--- config.mk ---
export PLATFORM = ihp-sg13g2
export DESIGN_NAME = mem_arbiter
export DESIGN_NICKNAME = d
export VERILOG_FILES = /design/src/rtl/mem_arbiter.sv
export SDC_FILE = /design/constraint.sdc
export NUM_CORES = 1
export LEC_CHECK = 0
export ABC_CLOCK_PERIOD_IN_PS = 1500
export BUFFER_PORTS_ARGS = -buffer_cell sg13g2_buf_2
export CAP_MARGIN = 20
export CORE_MARGIN = 20
export CORE_UTILIZATION = 50
export DETAILED_ROUTE_END_ITERATION = 12
export PLACE_DENSITY = 0.95
export SETUP_SLACK_MARGIN = 0.3
export SLEW_MARGIN = 20
export SYNTH_ARGS = -nofsm -noshare
export SYNTH_HDL_FRONTEND = slang
export SYNTH_SLANG_ARGS = --single-unit
--- constraint.sdc ---
create_clock -name clk -period 1.5 [get_ports clk]
set_clock_uncertainty 0.1 [all_clocks]
set_input_delay 0.3 -clock clk [delete_from_list [all_inputs] [get_ports clk]]
set_output_delay 0.3 -clock clk [all_outputs]
set_load 0.01 [all_outputs]
--- src/rtl/mem_arbiter.sv ---
// mem_arbiter: two-requester valid/ready arbiter and single-access sequencer for the unified memory.
// Optional MEM_ARB_ALIGN_CHECK_EN rejects misaligned half/word requests with rsp_err instead of accessing memory.
module mem_arbiter #(
  parameter int ADDR_W = 8,
  parameter int PRIO_FIXED = 0
) (
  input  logic                clk,
  input  logic                rst_n,
  input  logic [1:0]          req_valid,
  output logic [1:0]          req_ready,
  input  logic [1:0]          req_we,
  input  logic [2*ADDR_W-1:0] req_addr,
  input  logic [3:0]          req_be,
  input  logic [63:0]         req_wdata,
  output logic [1:0]          rsp_valid,
  input  logic [1:0]          rsp_ready,
  output logic [31:0]         rsp_rdata,
  output logic                rsp_err,
  output logic                mem_enable,
  output logic                mem_write_enable,
  output logic [ADDR_W-1:0]   mem_addr,
  output logic [1:0]          mem_byte_enable,
  output logic [31:0]         mem_wdata,
  output logic                mem_wdata_oe,
  input  logic [31:0]         mem_rdata
);
  typedef enum logic [1:0] {IDLE, ACCESS, CAPTURE, RESP} state_t;
  state_t state;
  logic owner, last_grant, win, bad, sel_we;
  logic [ADDR_W-1:0] sel_addr;
  logic [1:0] sel_be;
  logic [31:0] sel_wdata;
  always_comb begin
    win = req_valid == 2'b10 || (req_valid == 2'b11 && PRIO_FIXED == 0 && !last_grant);
    sel_we = win ? req_we[1] : req_we[0];
    sel_addr = win ? req_addr[2*ADDR_W-1:ADDR_W] : req_addr[ADDR_W-1:0];
    sel_be = win ? req_be[3:2] : req_be[1:0];
    sel_wdata = win ? req_wdata[63:32] : req_wdata[31:0];
    req_ready = (state == IDLE && |req_valid) ? {win, !win} : 2'b00;
  end
`ifdef MEM_ARB_ALIGN_CHECK_EN
  assign bad = sel_be[1] ? |sel_addr[1:0] : sel_be[0] & sel_addr[0];
`else
  assign bad = 1'b0;
`endif
  // Memory outputs default to 0 every cycle so they are only non-zero during ACCESS.
  always_ff @(posedge clk or negedge rst_n)
    if (!rst_n) begin
      state <= IDLE;
      owner <= 1'b0;
      last_grant <= 1'b1;
      rsp_valid <= 2'b00;
      rsp_rdata <= '0;
      rsp_err <= 1'b0;
      mem_enable <= 1'b0;
      mem_write_enable <= 1'b0;
      mem_addr <= '0;
      mem_byte_enable <= 2'b00;
      mem_wdata <= '0;
      mem_wdata_oe <= 1'b0;
    end else begin
      mem_enable <= 1'b0;
      mem_write_enable <= 1'b0;
      mem_addr <= '0;
      mem_byte_enable <= 2'b00;
      mem_wdata <= '0;
      mem_wdata_oe <= 1'b0;
      case (state)
        IDLE: if (|req_valid) begin
          owner <= win;
          last_grant <= win;
          rsp_rdata <= '0;
          rsp_err <= bad;
          state <= bad ? RESP : ACCESS;
          rsp_valid <= bad ? {win, !win} : 2'b00;
          mem_enable <= !bad;
          mem_write_enable <= !bad && sel_we;
          mem_addr <= bad ? '0 : sel_addr;
          mem_byte_enable <= bad ? 2'b00 : sel_be;
          mem_wdata <= bad ? '0 : sel_wdata;
          mem_wdata_oe <= !bad && sel_we;
        end
        ACCESS: begin
          state <= mem_write_enable ? RESP : CAPTURE;
          rsp_valid <= mem_write_enable ? {owner, !owner} : 2'b00;
        end
        CAPTURE: begin
          rsp_rdata <= mem_rdata;
          rsp_valid <= {owner, !owner};
          state <= RESP;
        end
        RESP: if (rsp_ready[owner]) begin
          rsp_valid <= 2'b00;
          rsp_err <= 1'b0;
          state <= IDLE;
        end
        default: state <= IDLE;
      endcase
    end
endmodule

==> PnR_summary.wiki, run 1 <==
{| class="wikitable"
! Metric !! Value
|-
| Unrepaired setup endpoints after global routing || yes
|-
| Violation count after the first detailed-route iteration || 155
|-
| Clk pin slew, worst setup/hold paths || around 0.04 ns
|-
| Post-layout minimum cycle time || approximately 1.3 ns
|-
| Top area cells in the synthesized netlist || dfrbpq_1, nand4_1, a21o_1
|-
| Type of the worst setup path || reg -> out
|-
| Peak supply drop || between 10000 and 15000 µV
|-
| Worst reg2reg path startpoint || state[0]
|-
| Area of the core region || 12420 µm²
|-
| Arrival time at the worst endpoint || 0.86 ns
|-
| DIE AREA || 23550 µm²
|-
| Register area || 4023 µm²
|-
| Syn-to-layout area delta || 38.79%
|-
| Die Span X || 153.5 µm
|-
| Number of routed nets with antenna violations || 0
|-
| Final setup violation count || 0
|-
| Simple-gate share of the synthesized area || 0.1410
|-
| Violations in the final reports || max-fanout violations
|-
| Pins over their fanout limit || 1
|-
| Power dissipated by switching net loads || ~1700 µW
|-
| Total I/O pin count || 206
|-
| Number of filler cells placed in the layout || 541
|-
| Cell count after synthesis || 333
|-
| Cell Rows || 29
|-
| Vias in the first global route || 3456
|-
| Endpoint of the worst register-to-register path || mem_wdata[4]
|-
| Vias || 3345
|-
| Headroom to the max-slew limit || 0.9078
|-
| Crit path capture type || primary output
|-
| Highest achievable clock rate || 796.0 MHz
|-
| Gr usage total || 0.09782
|-
| Number of tap cells inserted || 0
|-
| Initial core utilization || 0.5183
|-
| Largest net degree at the start of global routing || 17
|-
| Number of distinct library cells after synthesis || 25
|-
| Total gr overflow || 0
|-
| Setup slack of the most critical reg-to-reg path || 0.34 ns
|-
| Largest stage delay, worst path || 0.20 ns
|-
| Fraction of the yosys area taken by sequential cells || 0.6242
|-
| Cell count of the worst hold path || 3
|-
| Largest area contributor in the netlist || dfrbpq_1
|-
| Fraction of synthesized cell area in xor and xnor cells || 0
|-
| Average via count per standard cell || approximately 5.6
|-
| Worst hold path type || in -> reg
|-
| Hold violation count in the final report || 0
|-
| Length of routed Metal4 wiring || 596 µm
|-
| Net count of the mapped netlist || 457
|-
| Average wire per standard cell || 28.15 µm
|-
| Metal2 Wirelength || roughly 8300 µm
|-
| Fraction of power spent switching nets || 0.2323
|-
| Total clock buffers created by CTS || 17
|-
| Routed wire length || 16920 µm
|-
| Most common cell in the synthesized netlist || dfrbpq_1
|-
| Final Max Slew Viols || 0
|-
| Root Buffer || buf_4
|-
| Total standard cell area after synthesis || 6436 µm²
|-
| Area of combinational cells with multiple inputs || 1822 µm²
|-
| Part of the total power dissipated in sequential elements || 0.552
|-
| DRC viols || 0
|-
| Terminating pin of the worst hold path || mem_wdata[13]
|-
| Proportion of power drawn by the clock network || 0.191
|-
| Number of max-cap violations || 0
|-
| Dominant combinational cell family by area after synthesis || simple AND/OR/NAND/NOR gates
|-
| Number of port buffers || 204
|-
| Clock tree buffer depth || 2
|-
| Gp weighted congestion || about 0.65
|-
| Number of synthesized register bits || a little over 80
|-
| CTS Sinks || a little over 80
|-
| Power share of the combinational group || 0.258
|-
| Detailed-router iteration count before antenna repair || 4
|-
| Post-DP HPWL || 14280 µm
|-
| Post-route fraction of the period consumed by the critical path || 0.8376
|-
| Vertical die dimension || roughly 150 µm
|-
| Launch instance of the worst min-delay path || req_wdata[13]
|-
| H-tree levels || 4
|-
| Wire length of the first global-routing pass || between 20000 and 30000 µm
|-
| Worst-Margin Slew || approximately 0.23 ns
|-
| Fraction of final layout cells sized beyond drive strength 1 || 0.4110
|-
| Outcome || finished with violations
|-
| Critical Path RT || approximately 1.1 ns
|-
| Metal3 routed wirelength || 8038 µm
|-
| Power Internal || 5616 µW
|-
| Critical path fanouts, max || 3
|-
| Power per cell area || between 800 and 900 nW/µm²
|-
| Final nets || 713
|-
| Warning count from the yosys run || 1
|-
| Count of inserted antenna diode cells || 0
|-
| Number of cells traversed by the worst register-to-register path || 7
|-
| Mux contribution to synthesized area || 0.002819
|-
| Crit. Startpoint || last_grant
|-
| Avg Synthesized Cell Area || between 15 and 20 µm²
|-
| CTS tree || done
|-
| Leak || 0.2894 µW
|-
| Antenna violations before repair || 0
|-
| Worst slack on hold paths || slightly above 0.04 ns
|-
| Critical Path Source Type || flip-flop
|-
| Fraction of the mapped netlist area in compound gates || 0.1387
|-
| Main synth FF type || dfrbpq_1
|-
| Slowest library cell on the worst path || dfrbpq_2
|-
| Setup TNS || 0 ns
|-
| Hold buffers post-CTS || 0
|-
| Cell breakdown of the critical path || nand2b_1, nand3_1, inv_1, buf_2
|-
| List of most frequent post-synthesis cells || dfrbpq_1, inv_1, o21ai_1, nand4_1, a21o_1
|-
| Share of Yosys cell area claimed by the top area cell type || 0.6242
|-
| Clock network latency to the later pin of the worst-skew pair || 0.33 ns
|}
kinds of logic (layout without fill, tap and decap cells):
logic type,count (synthesis),after routing
multiplexers,1,1
flip-flops,82,82
buffers and inverters,75,343
other,1,1
AO/OA/AOI/OAI,84,84
AND/OR/NAND/NOR,90,90
through the flow:
| stage | total power, µW | worst slack [ns] | utilization | cells | cell area, µm² |
|---|---|---|---|---|---|
| final | 7315 | 0.2437 | 0.7193 | 601 | 8932 |
| after global routing | 7626 | 0.1737 | 0.7193 | 601 | 8932 |
| after CTS | 7267 | 0.2338 | 0.7133 | 597 | 8858 |
| after detailed placement | 5843 | 0.1961 | 0.6717 | 561 | 8341 |
| after global placement | 5748 | 0.2506 | 0.6717 | 561 | 8341 |
| after floorplan | 5063 | 0.5266 | - | 333 | 6436 |
what timing repair did:
item	CTS	global route
setup buffers	5	4
endpoints found under the hold margin	0	0
resized for setup	6	12
endpoints found under the setup margin	32	43
pin swaps	2	3
cell type report:
type,count,share of cell area
Tie cell,1,0.0008125
Clock buffer,17,0.04388
Timing Repair Buffer,266,0.2645
Inverter,46,0.02803
Sequential cell,82,0.4503
Multi-Input combinational cell,175,0.2039
Clock inverter,14,0.008531
sequential cells by signal, indices dropped and copies added, names as in the netlist:
name / count
last_grant: 1
mem_addr: 8
mem_byte_enable: 2
mem_enable: 1
mem_wdata: 32
mem_wdata_oe: 1
owner: 1
rsp_rdata: 32
rsp_valid: 2
state: 2
layer usage:
| metal | global-route usage | vias up | part of all wire |
|---|---|---|---|
| Metal5 | 0 | - | 0.00024 |
| Metal4 | 0.002330 | 2 | 0.035 |
| Metal3 | 0.1619 | 123 | 0.48 |
| Metal2 | 0.2359 | 1503 | 0.49 |
| Metal1 | - | 1717 | - |
power groups by stage:
stage	Combinational, µW	Sequential (µW)	Clock, µW
after floorplan	904	4160	0
after global routing	2050	4070	1500
final	1890	4040	1390
after global placement	1710	4040	0
after detailed placement	1780	4060	0
after CTS	1820	4030	1420
how the worst max path moves through the flow:
stage,end,slack [ns],cells after the start
floorplan,req_ready[0],0.53,3
detailed placement,mem_wdata[5],0.20,6
CTS,req_ready[1],0.23,4
finish,req_ready[1],0.24,4
global placement,mem_wdata[4],0.25,6
global route,req_ready[1],0.17,4
critical path: cells and delay by family, from the launching register on:
family                 cells  cell delay (ns)
and+or+nand+nor            2             0.18
buffers and inverters      2             0.16
DFF                        1             0.20
cells in the final DEF (no fill, tap or decap):
| cell type | instances |
|---|---|
| buf_2 | 221 |
| a21o_1 | 36 |
| or2_1 | 1 |
| and3_1 | 1 |
| nand2_1 | 1 |
| inv_1 | 60 |
| tielo | 1 |
| dfrbpq_1 | 79 |
| a21oi_1 | 2 |
| nor2b_2 | 1 |
| nand3_1 | 1 |
| buf_8 | 17 |
| buf_1 | 42 |
| buf_4 | 3 |
| and2_1 | 32 |
| nand2b_1 | 3 |
| nor3_1 | 1 |
| nor2_2 | 1 |
| mux2_1 | 1 |
| nor2b_1 | 1 |
| o21ai_1 | 46 |
| or4_1 | 1 |
| nand3b_1 | 1 |
| nor2_1 | 1 |
| nand2_2 | 1 |
| nand4_1 | 43 |
| dfrbpq_2 | 3 |
(Power assumes the default switching activity.)
==> run 2: changes to the inputs <==
--- a/config.mk
+++ b/config.mk
@@ -5,13 +5,14 @@
 export SDC_FILE = /design/constraint.sdc
 export NUM_CORES = 1
 export LEC_CHECK = 0
-export ABC_CLOCK_PERIOD_IN_PS = 1500
+export ABC_AREA = 1
+export ABC_CLOCK_PERIOD_IN_PS = 1300
 export BUFFER_PORTS_ARGS = -buffer_cell sg13g2_buf_2
 export CAP_MARGIN = 20
 export CORE_MARGIN = 20
-export CORE_UTILIZATION = 50
+export CORE_UTILIZATION = 46
 export DETAILED_ROUTE_END_ITERATION = 12
-export PLACE_DENSITY = 0.95
+export PLACE_DENSITY = 0.91
 export SETUP_SLACK_MARGIN = 0.3
 export SLEW_MARGIN = 20
 export SYNTH_ARGS = -nofsm -noshare
==> constraint.sdc (replaced) <==
create_clock -name clk -period 1.3 [get_ports clk]
set_clock_uncertainty 0.1 [all_clocks]
set_input_delay 0.26 -clock clk [delete_from_list [all_inputs] [get_ports clk]]
set_output_delay 0.26 -clock clk [all_outputs]
set_load 0.01 [all_outputs]
==> run 2 against run 1 <==
Against the previous run:
- the run ends with max-fanout violations, negative setup slack unresolved
- critical path type is now reg -> reg
- count of clock-buffer cells in the layout did not move
- die area increased by 4.0%
- first-iteration DRC count is 140% higher
- critical endpoint is now owner
- non-clock buffer count up 113
==> PnR_summary.wiki, run 2 <==
{| class="wikitable"
! Metric !! Value
|-
| Violation count after the first detailed-route iteration || 377 (+140%)
|-
| Vias in the first global route || 3819 (+11%)
|-
| Number of synthesized register bits || 82 (unchanged)
|-
| Average wire per standard cell || 35.26 µm (+25%)
|-
| Headroom to the max-slew limit || 0.9070 (about the same)
|-
| Vias || 4439 (+33%)
|-
| Syn-to-layout area delta || 89.56%
|-
| Top area cells in the synthesized netlist || dfrbpq_1, o21ai_1, nand2_1
|-
| DRC viols || 0 (unchanged)
|-
| Wire length of the first global-routing pass || 30200 µm (+19%)
|-
| Cell breakdown of the critical path || nor2_2, nand3_1, buf_1, buf_2, buf_2, buf_1, buf_2, buf_1, buf_1, buf_1, buf_1, buf_1, o21ai_1
|-
| Final setup violation count || 3 (+3)
|-
| Gr usage total || 0.1162 (+0.01841)
|-
| Setup slack after placement || 0.06857 ns (-0.1275 ns)
|-
| Most common cell in the synthesized netlist || nand2_1
|-
| List of most frequent post-synthesis cells || nand2_1, dfrbpq_1, inv_1, o21ai_1, buf_2
|-
| Net count of the mapped netlist || 485 (+6.1%)
|-
| Initial core utilization || 0.4738 (-0.04443)
|-
| Unrepaired setup endpoints after global routing || yes
|-
| Terminating pin of the worst hold path || mem_wdata[5]
|-
| Post-DP HPWL || 13940 µm (-2.4%)
|-
| Leading cell type in the layout, fill and taps excluded || buf_2
|-
| Number of port buffers || 204 (unchanged)
|-
| Clock tree buffer depth || 2 (unchanged)
|-
| Arrival time at the worst endpoint || 1.46 ns (+0.60 ns)
|-
| Root Buffer || buf_4
|-
| Gp weighted congestion || 0.6392 (-1.9%)
|-
| Cell type group with the largest total delay on the critical path || buffers and inverters
|-
| Peak supply drop || 22220 µV (+66%)
|-
| Critical Path Source Type || flip-flop
|-
| Critical Path RT || 1.40 ns (+0.30 ns)
|-
| Leak || 0.2566 µW (-11%)
|-
| Post-layout minimum cycle time || between 1 and 1.5 ns
|-
| DIE AREA || 24490 µm² (+4.0%)
|-
| Pins over their fanout limit || 1 (unchanged)
|-
| Fraction of the yosys area taken by sequential cells || 0.6436 (+0.01942)
|-
| Cell count of the worst hold path || 3 (unchanged)
|-
| CTS Sinks || 82 (unchanged)
|-
| Antenna violations before repair || 0 (unchanged)
|-
| Top Registers || mem_wdata x32, rsp_rdata x32, mem_addr x8
|-
| Cell area after layout || 11830 µm² (+32%)
|-
| Main synth FF type || dfrbpq_1
|-
| Slowest library cell on the worst path || dfrbpq_2
|-
| Final nets || 865 (+21%)
|-
| Number of cells traversed by the worst register-to-register path || 13 (+6)
|-
| Number of routed nets with antenna violations || 0 (unchanged)
|-
| Number of max-cap violations || 0 (unchanged)
|-
| Worst reg2reg path startpoint || state[1]
|-
| Fraction of final layout cells sized beyond drive strength 1 || 0.4635 (+0.05250)
|-
| Post-route fraction of the period consumed by the critical path || 1.048
|-
| Total I/O pin count || 206 (unchanged)
|-
| Routed wire length || 26550 µm (+57%)
|-
| Setup slack of the most critical reg-to-reg path || -0.06 ns (-0.40 ns)
|-
| Endpoint of the worst register-to-register path || owner
|-
| Outcome || finished with violations
|-
| Number of filler cells placed in the layout || 288 (-47%)
|-
| Avg Synthesized Cell Area || 17.29 µm² (-11%)
|-
| Total standard cell area after synthesis || 6242 µm² (-3.0%)
|-
| Power per cell area || 887.2 nW/µm² (+8.3%)
|-
| Clk pin slew, worst setup/hold paths || 0.04 ns (about the same)
|-
| Type of the worst setup path || reg -> reg
|-
| Placed cell areas || 8147 µm² (-2.3%)
|-
| Count of inserted antenna diode cells || 0 (unchanged)
|-
| Largest net degree at the start of global routing || 17 (unchanged)
|-
| Area of the core region || 13170 µm² (+6.1%)
|-
| Largest stage delay, worst path || 0.19 ns (about the same)
|-
| Die Span X || 156.5 µm (+2.0%)
|-
| Violations in the final reports || max-fanout violations, negative setup slack
|-
| Final Max Slew Viols || 0 (unchanged)
|-
| Final core utilization || 0.8982 (+0.1789)
|-
| Worst-Margin Slew || 0.2331 ns (+0.001973 ns)
|-
| Setup TNS || -0.1682 ns (-0.1682 ns)
|-
| Cell Rows || 30 (+3.4%)
|-
| Critical path fanouts, max || 3 (unchanged)
|-
| H-tree levels || 4 (unchanged)
|-
| Average via count per standard cell || 5.895 (+5.9%)
|-
| Post-layout worst setup margin || -0.06264 ns (-0.3063 ns)
|-
| Number of tap cells inserted || 0 (unchanged)
|-
| Crit path capture type || flip-flop
|-
| Warning count from the yosys run || 1 (unchanged)
|-
| Launch instance of the worst min-delay path || req_wdata[5]
|-
| Largest area contributor in the netlist || dfrbpq_1
|-
| Cell count after synthesis || 361 (+8.4%)
|-
| Top library cells by usage in the layout, fill and taps aside || buf_2, inv_1, dlygate4sd3_1, o21ai_1, buf_8
|-
| Top cell by count, worst path || buf_1
|-
| Total clock buffers created by CTS || 17 (unchanged)
|-
| Hold violation count in the final report || 0 (unchanged)
|-
| Worst hold path type || in -> reg
|-
| Detailed-router iteration count before antenna repair || 5 (+1)
|-
| Total gr overflow || 0 (unchanged)
|-
| Number of distinct library cells after synthesis || 17 (-32%)
|-
| Combined buffer and inverter count along the critical path || 10 (+8)
|-
| Highest achievable clock rate || between 700 and 800 MHz
|-
| Clock network latency to the later pin of the worst-skew pair || 0.33 ns (about the same)
|-
| Vertical die dimension || 156.5 µm (+2.0%)
|-
| CTS tree || done
|-
| Total power || 10500 µW (+43%)
|-
| Share of Yosys cell area claimed by the top area cell type || 0.6436 (+0.01942)
|}
-- run 2: changes by cell type in the layout (fill, tap and decap cells not counted), sizes merged, moves of 2 or more --
cell and delta:
inv +36, nand4 -43, nand2b -2, nand2 +89, dlygate4sd3 +79, o21ai +31, a21o -36, and2 -32
buf +34, nand3 +3
-- run 2: worst reg2reg max path, delay by kind of cell (launching register included) --
kind	cells	stage delay [ns]
buf+inv	10	0.69
simple gates	2	0.21
flops	1	0.19
compound gates	1	0.04
-- run 2: worst max path at each step --
stage                            start            to  slack (ns)  cells after the start
after floorplan               state[0]  req_ready[0]        0.27                      6
after global placement    req_valid[1]  mem_wdata[9]        0.12                      7
after detailed placement  req_valid[1]  mem_wdata[9]        0.07                      7
after CTS                     state[0]  req_ready[0]     -0.0007                      5
after global routing          state[1]         owner        -0.1                     13
final                         state[1]         owner       -0.06                     13
-- run 2: cells by family (layout without fill, tap and decap cells) --
kind of cell	Yosys count	count (layout)	synth area share
compound gates	78	78	0.1134
buf+inv	100	492	0.1221
other cells	1	1	0.001163
flops	82	82	0.6436
simple gates	100	100	0.1198
-- run 2: per-layer routing --
| metal | global-route usage | wire, µm |
|---|---|---|
| Metal3 | 0.1756 | 11010 |
| Metal5 | 0 | 5 |
| Metal4 | 0.009497 | 2473 |
| Metal2 | 0.2953 | 13060 |
-- run 2: power by group --
group	switching, µW	internal (µW)
logic	1640	2250
registers	371	4540
clock network	741	961
total	2750	7750
-- run 2: per-stage QoR --
stage	hold slack [ns]	instances
after floorplan	0.1795	361
after global placement	0.1762	587
after detailed placement	0.1817	587
after CTS	0.0008762	698
after global routing	-0.008897	753
final	0.01762	753
-- run 2: area by class of cell --
type,count,area (µm²),share of cell area
Timing Repair Buffer,379,5213,0.4406
Clock inverter,14,76.20,0.006441
Clock buffer,17,391.9,0.03312
Multi-Input combinational cell,178,1588,0.1342
Inverter,82,464.5,0.03926
Tie cell,1,7.258,0.0006134
Sequential cell,82,4091,0.3458
-- run 2: timing repair --
item                                    in CTS  in global routing
gates resized for setup                     67                132
endpoints found under the setup margin      74                135
hold endpoints to repair                    50                 15
hold buffers                                62                 17
setup buffers                               18                 38
pin swaps                                    3                 12
==> run 3: changes to the inputs <==
--- a/config.mk
+++ b/config.mk
@@ -12,7 +12,7 @@
 export CORE_MARGIN = 20
 export CORE_UTILIZATION = 46
 export DETAILED_ROUTE_END_ITERATION = 12
-export PLACE_DENSITY = 0.91
+export PLACE_DENSITY = 0.89
 export SETUP_SLACK_MARGIN = 0.3
 export SLEW_MARGIN = 20
 export SYNTH_ARGS = -nofsm -noshare
==> run 3 against run 2 <==
Against the previous run:
- the run still ends with max-fanout violations, negative setup slack unresolved
- register-to-register slack about the same
- first-iteration DRC count decreased by 17%
- total power fell by 11%
- sequential power fell by 2%
- non-clock buffer count did not move
- sequential share of layout area up 2.5 points
- maximum frequency grew 0.97%
- clock power decreased by 2%
- routed wire length shrank 7.2%
- largest cell class unchanged
==> PnR_summary.wiki, run 3 (synthesis gave the netlist of run 2 again) <==
{| class="wikitable"
! Metric !! Value
|-
| Violation count after the first detailed-route iteration || 314 (-17%)
|-
| Power per cell area || 850.5 nW/µm² (-4.1%)
|-
| Crit. Startpoint || state[1]
|-
| Number of port buffers || 204 (unchanged)
|-
| Gr usage total || 0.1159 (-0.0002887)
|-
| Die Span X || 156.5 µm (unchanged)
|-
| Headroom to the max-slew limit || 0.8973 (-0.009732)
|-
| Pins over their fanout limit || 1 (unchanged)
|-
| Number of filler cells placed in the layout || 379 (+32%)
|-
| Clock tree buffer depth || 2 (unchanged)
|-
| Worst reg2reg path startpoint || state[1]
|-
| Post-layout worst setup margin || -0.04956 ns (+0.01309 ns)
|-
| Root Buffer || buf_4
|-
| Total clock buffers created by CTS || 17 (unchanged)
|-
| DIE AREA || 24490 µm² (unchanged)
|-
| Clock network latency to the later pin of the worst-skew pair || 0.34 ns (about the same)
|-
| Critical Path RT || 1.39 ns (about the same)
|-
| Final Max Slew Viols || 0 (unchanged)
|-
| Count of inserted antenna diode cells || 0 (unchanged)
|-
| Part of the total power dissipated in sequential elements || 0.515 (+0.047)
|-
| Total I/O pin count || 206 (unchanged)
|-
| Total gr overflow || 0 (unchanged)
|-
| Violations in the final reports || max-fanout violations, negative setup slack
|-
| Cell Rows || 30 (unchanged)
|-
| Final nets || 865 (unchanged)
|-
| Number of routed nets with antenna violations || 0 (unchanged)
|-
| Worst-Margin Slew || 0.2575 ns (+0.02440 ns)
|-
| Unrepaired setup endpoints after global routing || yes
|-
| Vias || 4294 (-3.3%)
|-
| Worst slack on hold paths || 0.009460 ns (-0.008162 ns)
|-
| Routed wire length || 24650 µm (-7.2%)
|-
| Wire length of the first global-routing pass || 30230 µm (+0.12%)
|-
| CTS Sinks || 82 (unchanged)
|-
| Peak supply drop || 21430 µV (-3.5%)
|-
| Critical path fanouts, max || 7 (+4)
|-
| Detailed-router iteration count before antenna repair || 5 (unchanged)
|-
| Average via count per standard cell || 5.703 (-3.3%)
|-
| DRC viols || 0 (unchanged)
|-
| Number of tap cells inserted || 0 (unchanged)
|-
| Number of cells traversed by the worst register-to-register path || 7 (-6)
|-
| Vertical die dimension || 156.5 µm (unchanged)
|-
| Clk pin slew, worst setup/hold paths || 0.04 ns (about the same)
|-
| Leak || 0.2809 µW (+9.4%)
|-
| CTS tree || done
|-
| Final core utilization || 0.8315 (-0.06667)
|-
| Fraction of final layout cells sized beyond drive strength 1 || 0.3758 (-0.08765)
|-
| Gp weighted congestion || 0.6388 (about the same)
|-
| Setup TNS || -0.1488 ns (+0.01939 ns)
|-
| Endpoint of the worst register-to-register path || mem_wdata[4]
|-
| Crit path capture type || flip-flop
|-
| Hold violation count in the final report || 0 (unchanged)
|-
| Setup slack of the most critical reg-to-reg path || -0.05 ns (about the same)
|-
| Setup crit end || mem_wdata[4]
|-
| Power share of the combinational group || 0.307 (-0.063)
|-
| Number of max-cap violations || 0 (unchanged)
|-
| Area of the core region || 13170 µm² (unchanged)
|-
| Highest achievable clock rate || 741.0 MHz (+0.97%)
|-
| Fraction of power spent switching nets || 0.2508 (-0.01129)
|-
| Syn-to-layout area delta || 75.49%
|-
| Arrival time at the worst endpoint || 1.44 ns (-0.02 ns)
|-
| Initial core utilization || 0.4738 (unchanged)
|-
| Leading cell type in the layout, fill and taps excluded || buf_2
|-
| Power Internal || 6980 µW (-9.9%)
|-
| Setup slack after placement || 0.01539 ns (-0.05318 ns)
|-
| Post-layout minimum cycle time || 1.350 ns (-0.01309 ns)
|-
| H-tree levels || 4 (unchanged)
|-
| Vias in the first global route || 3950 (+3.4%)
|-
| Top library cells by usage in the layout, fill and taps aside || buf_2, inv_1, nand2_1, dlygate4sd3_1, o21ai_1
|-
| Critical Path Source Type || flip-flop
|-
| Top Registers || mem_wdata x32, rsp_rdata x32, mem_addr x8
|-
| Final setup violation count || 5 (+2)
|-
| Power dissipated by switching net loads || 2336 µW (-15%)
|-
| Proportion of power drawn by the clock network || 0.178 (+0.016)
|-
| Type of the worst setup path || reg -> reg
|-
| Post-route fraction of the period consumed by the critical path || 1.038 (-0.01007)
|-
| Largest net degree at the start of global routing || 17 (unchanged)
|-
| Antenna violations before repair || 0 (unchanged)
|-
| Post-DP HPWL || 13610 µm (-2.4%)
|-
| Average wire per standard cell || 32.74 µm (-7.2%)
|-
| Outcome || finished with violations
|-
| Worst hold path type || in -> reg
|}
-- run 3: power groups by stage --
stage                     Clock [µW]  Combinational, µW  Sequential, µW
after floorplan                    0                743            4800
after global placement             0               1700            4680
after detailed placement           0               1780            4700
after CTS                       1640               2080            4660
after global routing            1770               3060            4840
final                           1660               2860            4800
-- run 3: cell type report --
cell class / instances / area [µm²] / share of cell area
repair buffers: 379 / 4502 / 0.4110
flip-flops and latches: 82 / 4061 / 0.3707
multi-input cells: 178 / 1455 / 0.1328
inverters: 82 / 460.9 / 0.04207
clock buffers: 17 / 391.9 / 0.03578
clock inverters: 14 / 76.20 / 0.006957
tie cells: 1 / 7.258 / 0.0006626
-- run 3: critical path, stage by stage, from the launching register on --
cell and delay [ns]:
dfrbpq_2 0.19, nor2_2 0.09, nor2b_2 0.15, nand2_2 0.12, buf_2 0.13, buf_2 0.14, buf_1 0.14, o21ai_1 0.15
-- run 3: worst min path at each step --
| stage | slack, ns | start | depth (start not counted) | to |
|---|---|---|---|---|
| CTS | 0.00003 | mem_rdata[9] | 3 | rsp_rdata[9] |
| detailed placement | 0.18 | rsp_rdata[17] | 2 | rsp_rdata[17] |
| global route | -0.01 | req_wdata[9] | 3 | mem_wdata[9] |
| finish | 0.009 | req_wdata[16] | 3 | mem_wdata[16] |
| global placement | 0.18 | rsp_rdata[20] | 2 | rsp_rdata[20] |
| floorplan | 0.18 | last_grant | 2 | last_grant |
-- run 3: timing repair --
item / 4_1_cts / 5_1_grt
cloned: 0 / 0
hold buffers: 76 / 11
endpoints found under the hold margin: 52 / 11
resized for setup: 19 / 59
setup endpoints to repair: 80 / 138
setup buffers: 16 / 30
pin swaps: 3 / 5
-- run 3: per-layer routing --
layer	part of all wire	track usage	wire, µm
Metal2	0.49	0.2912	12100
Metal3	0.42	0.1785	10410
Metal4	0.084	0.007217	2075
Metal5	0.0024	0.001028	58
-- run 3: per-stage QoR --
stage               power (µW)  instance area [µm²]  std cells
finish                    9316                10950        753
global route              9665                10950        753
CTS                       8389                10120        712
detailed placement        6477                 8188        589
global placement          6374                 8188        589
floorplan                 5544                 6258        361
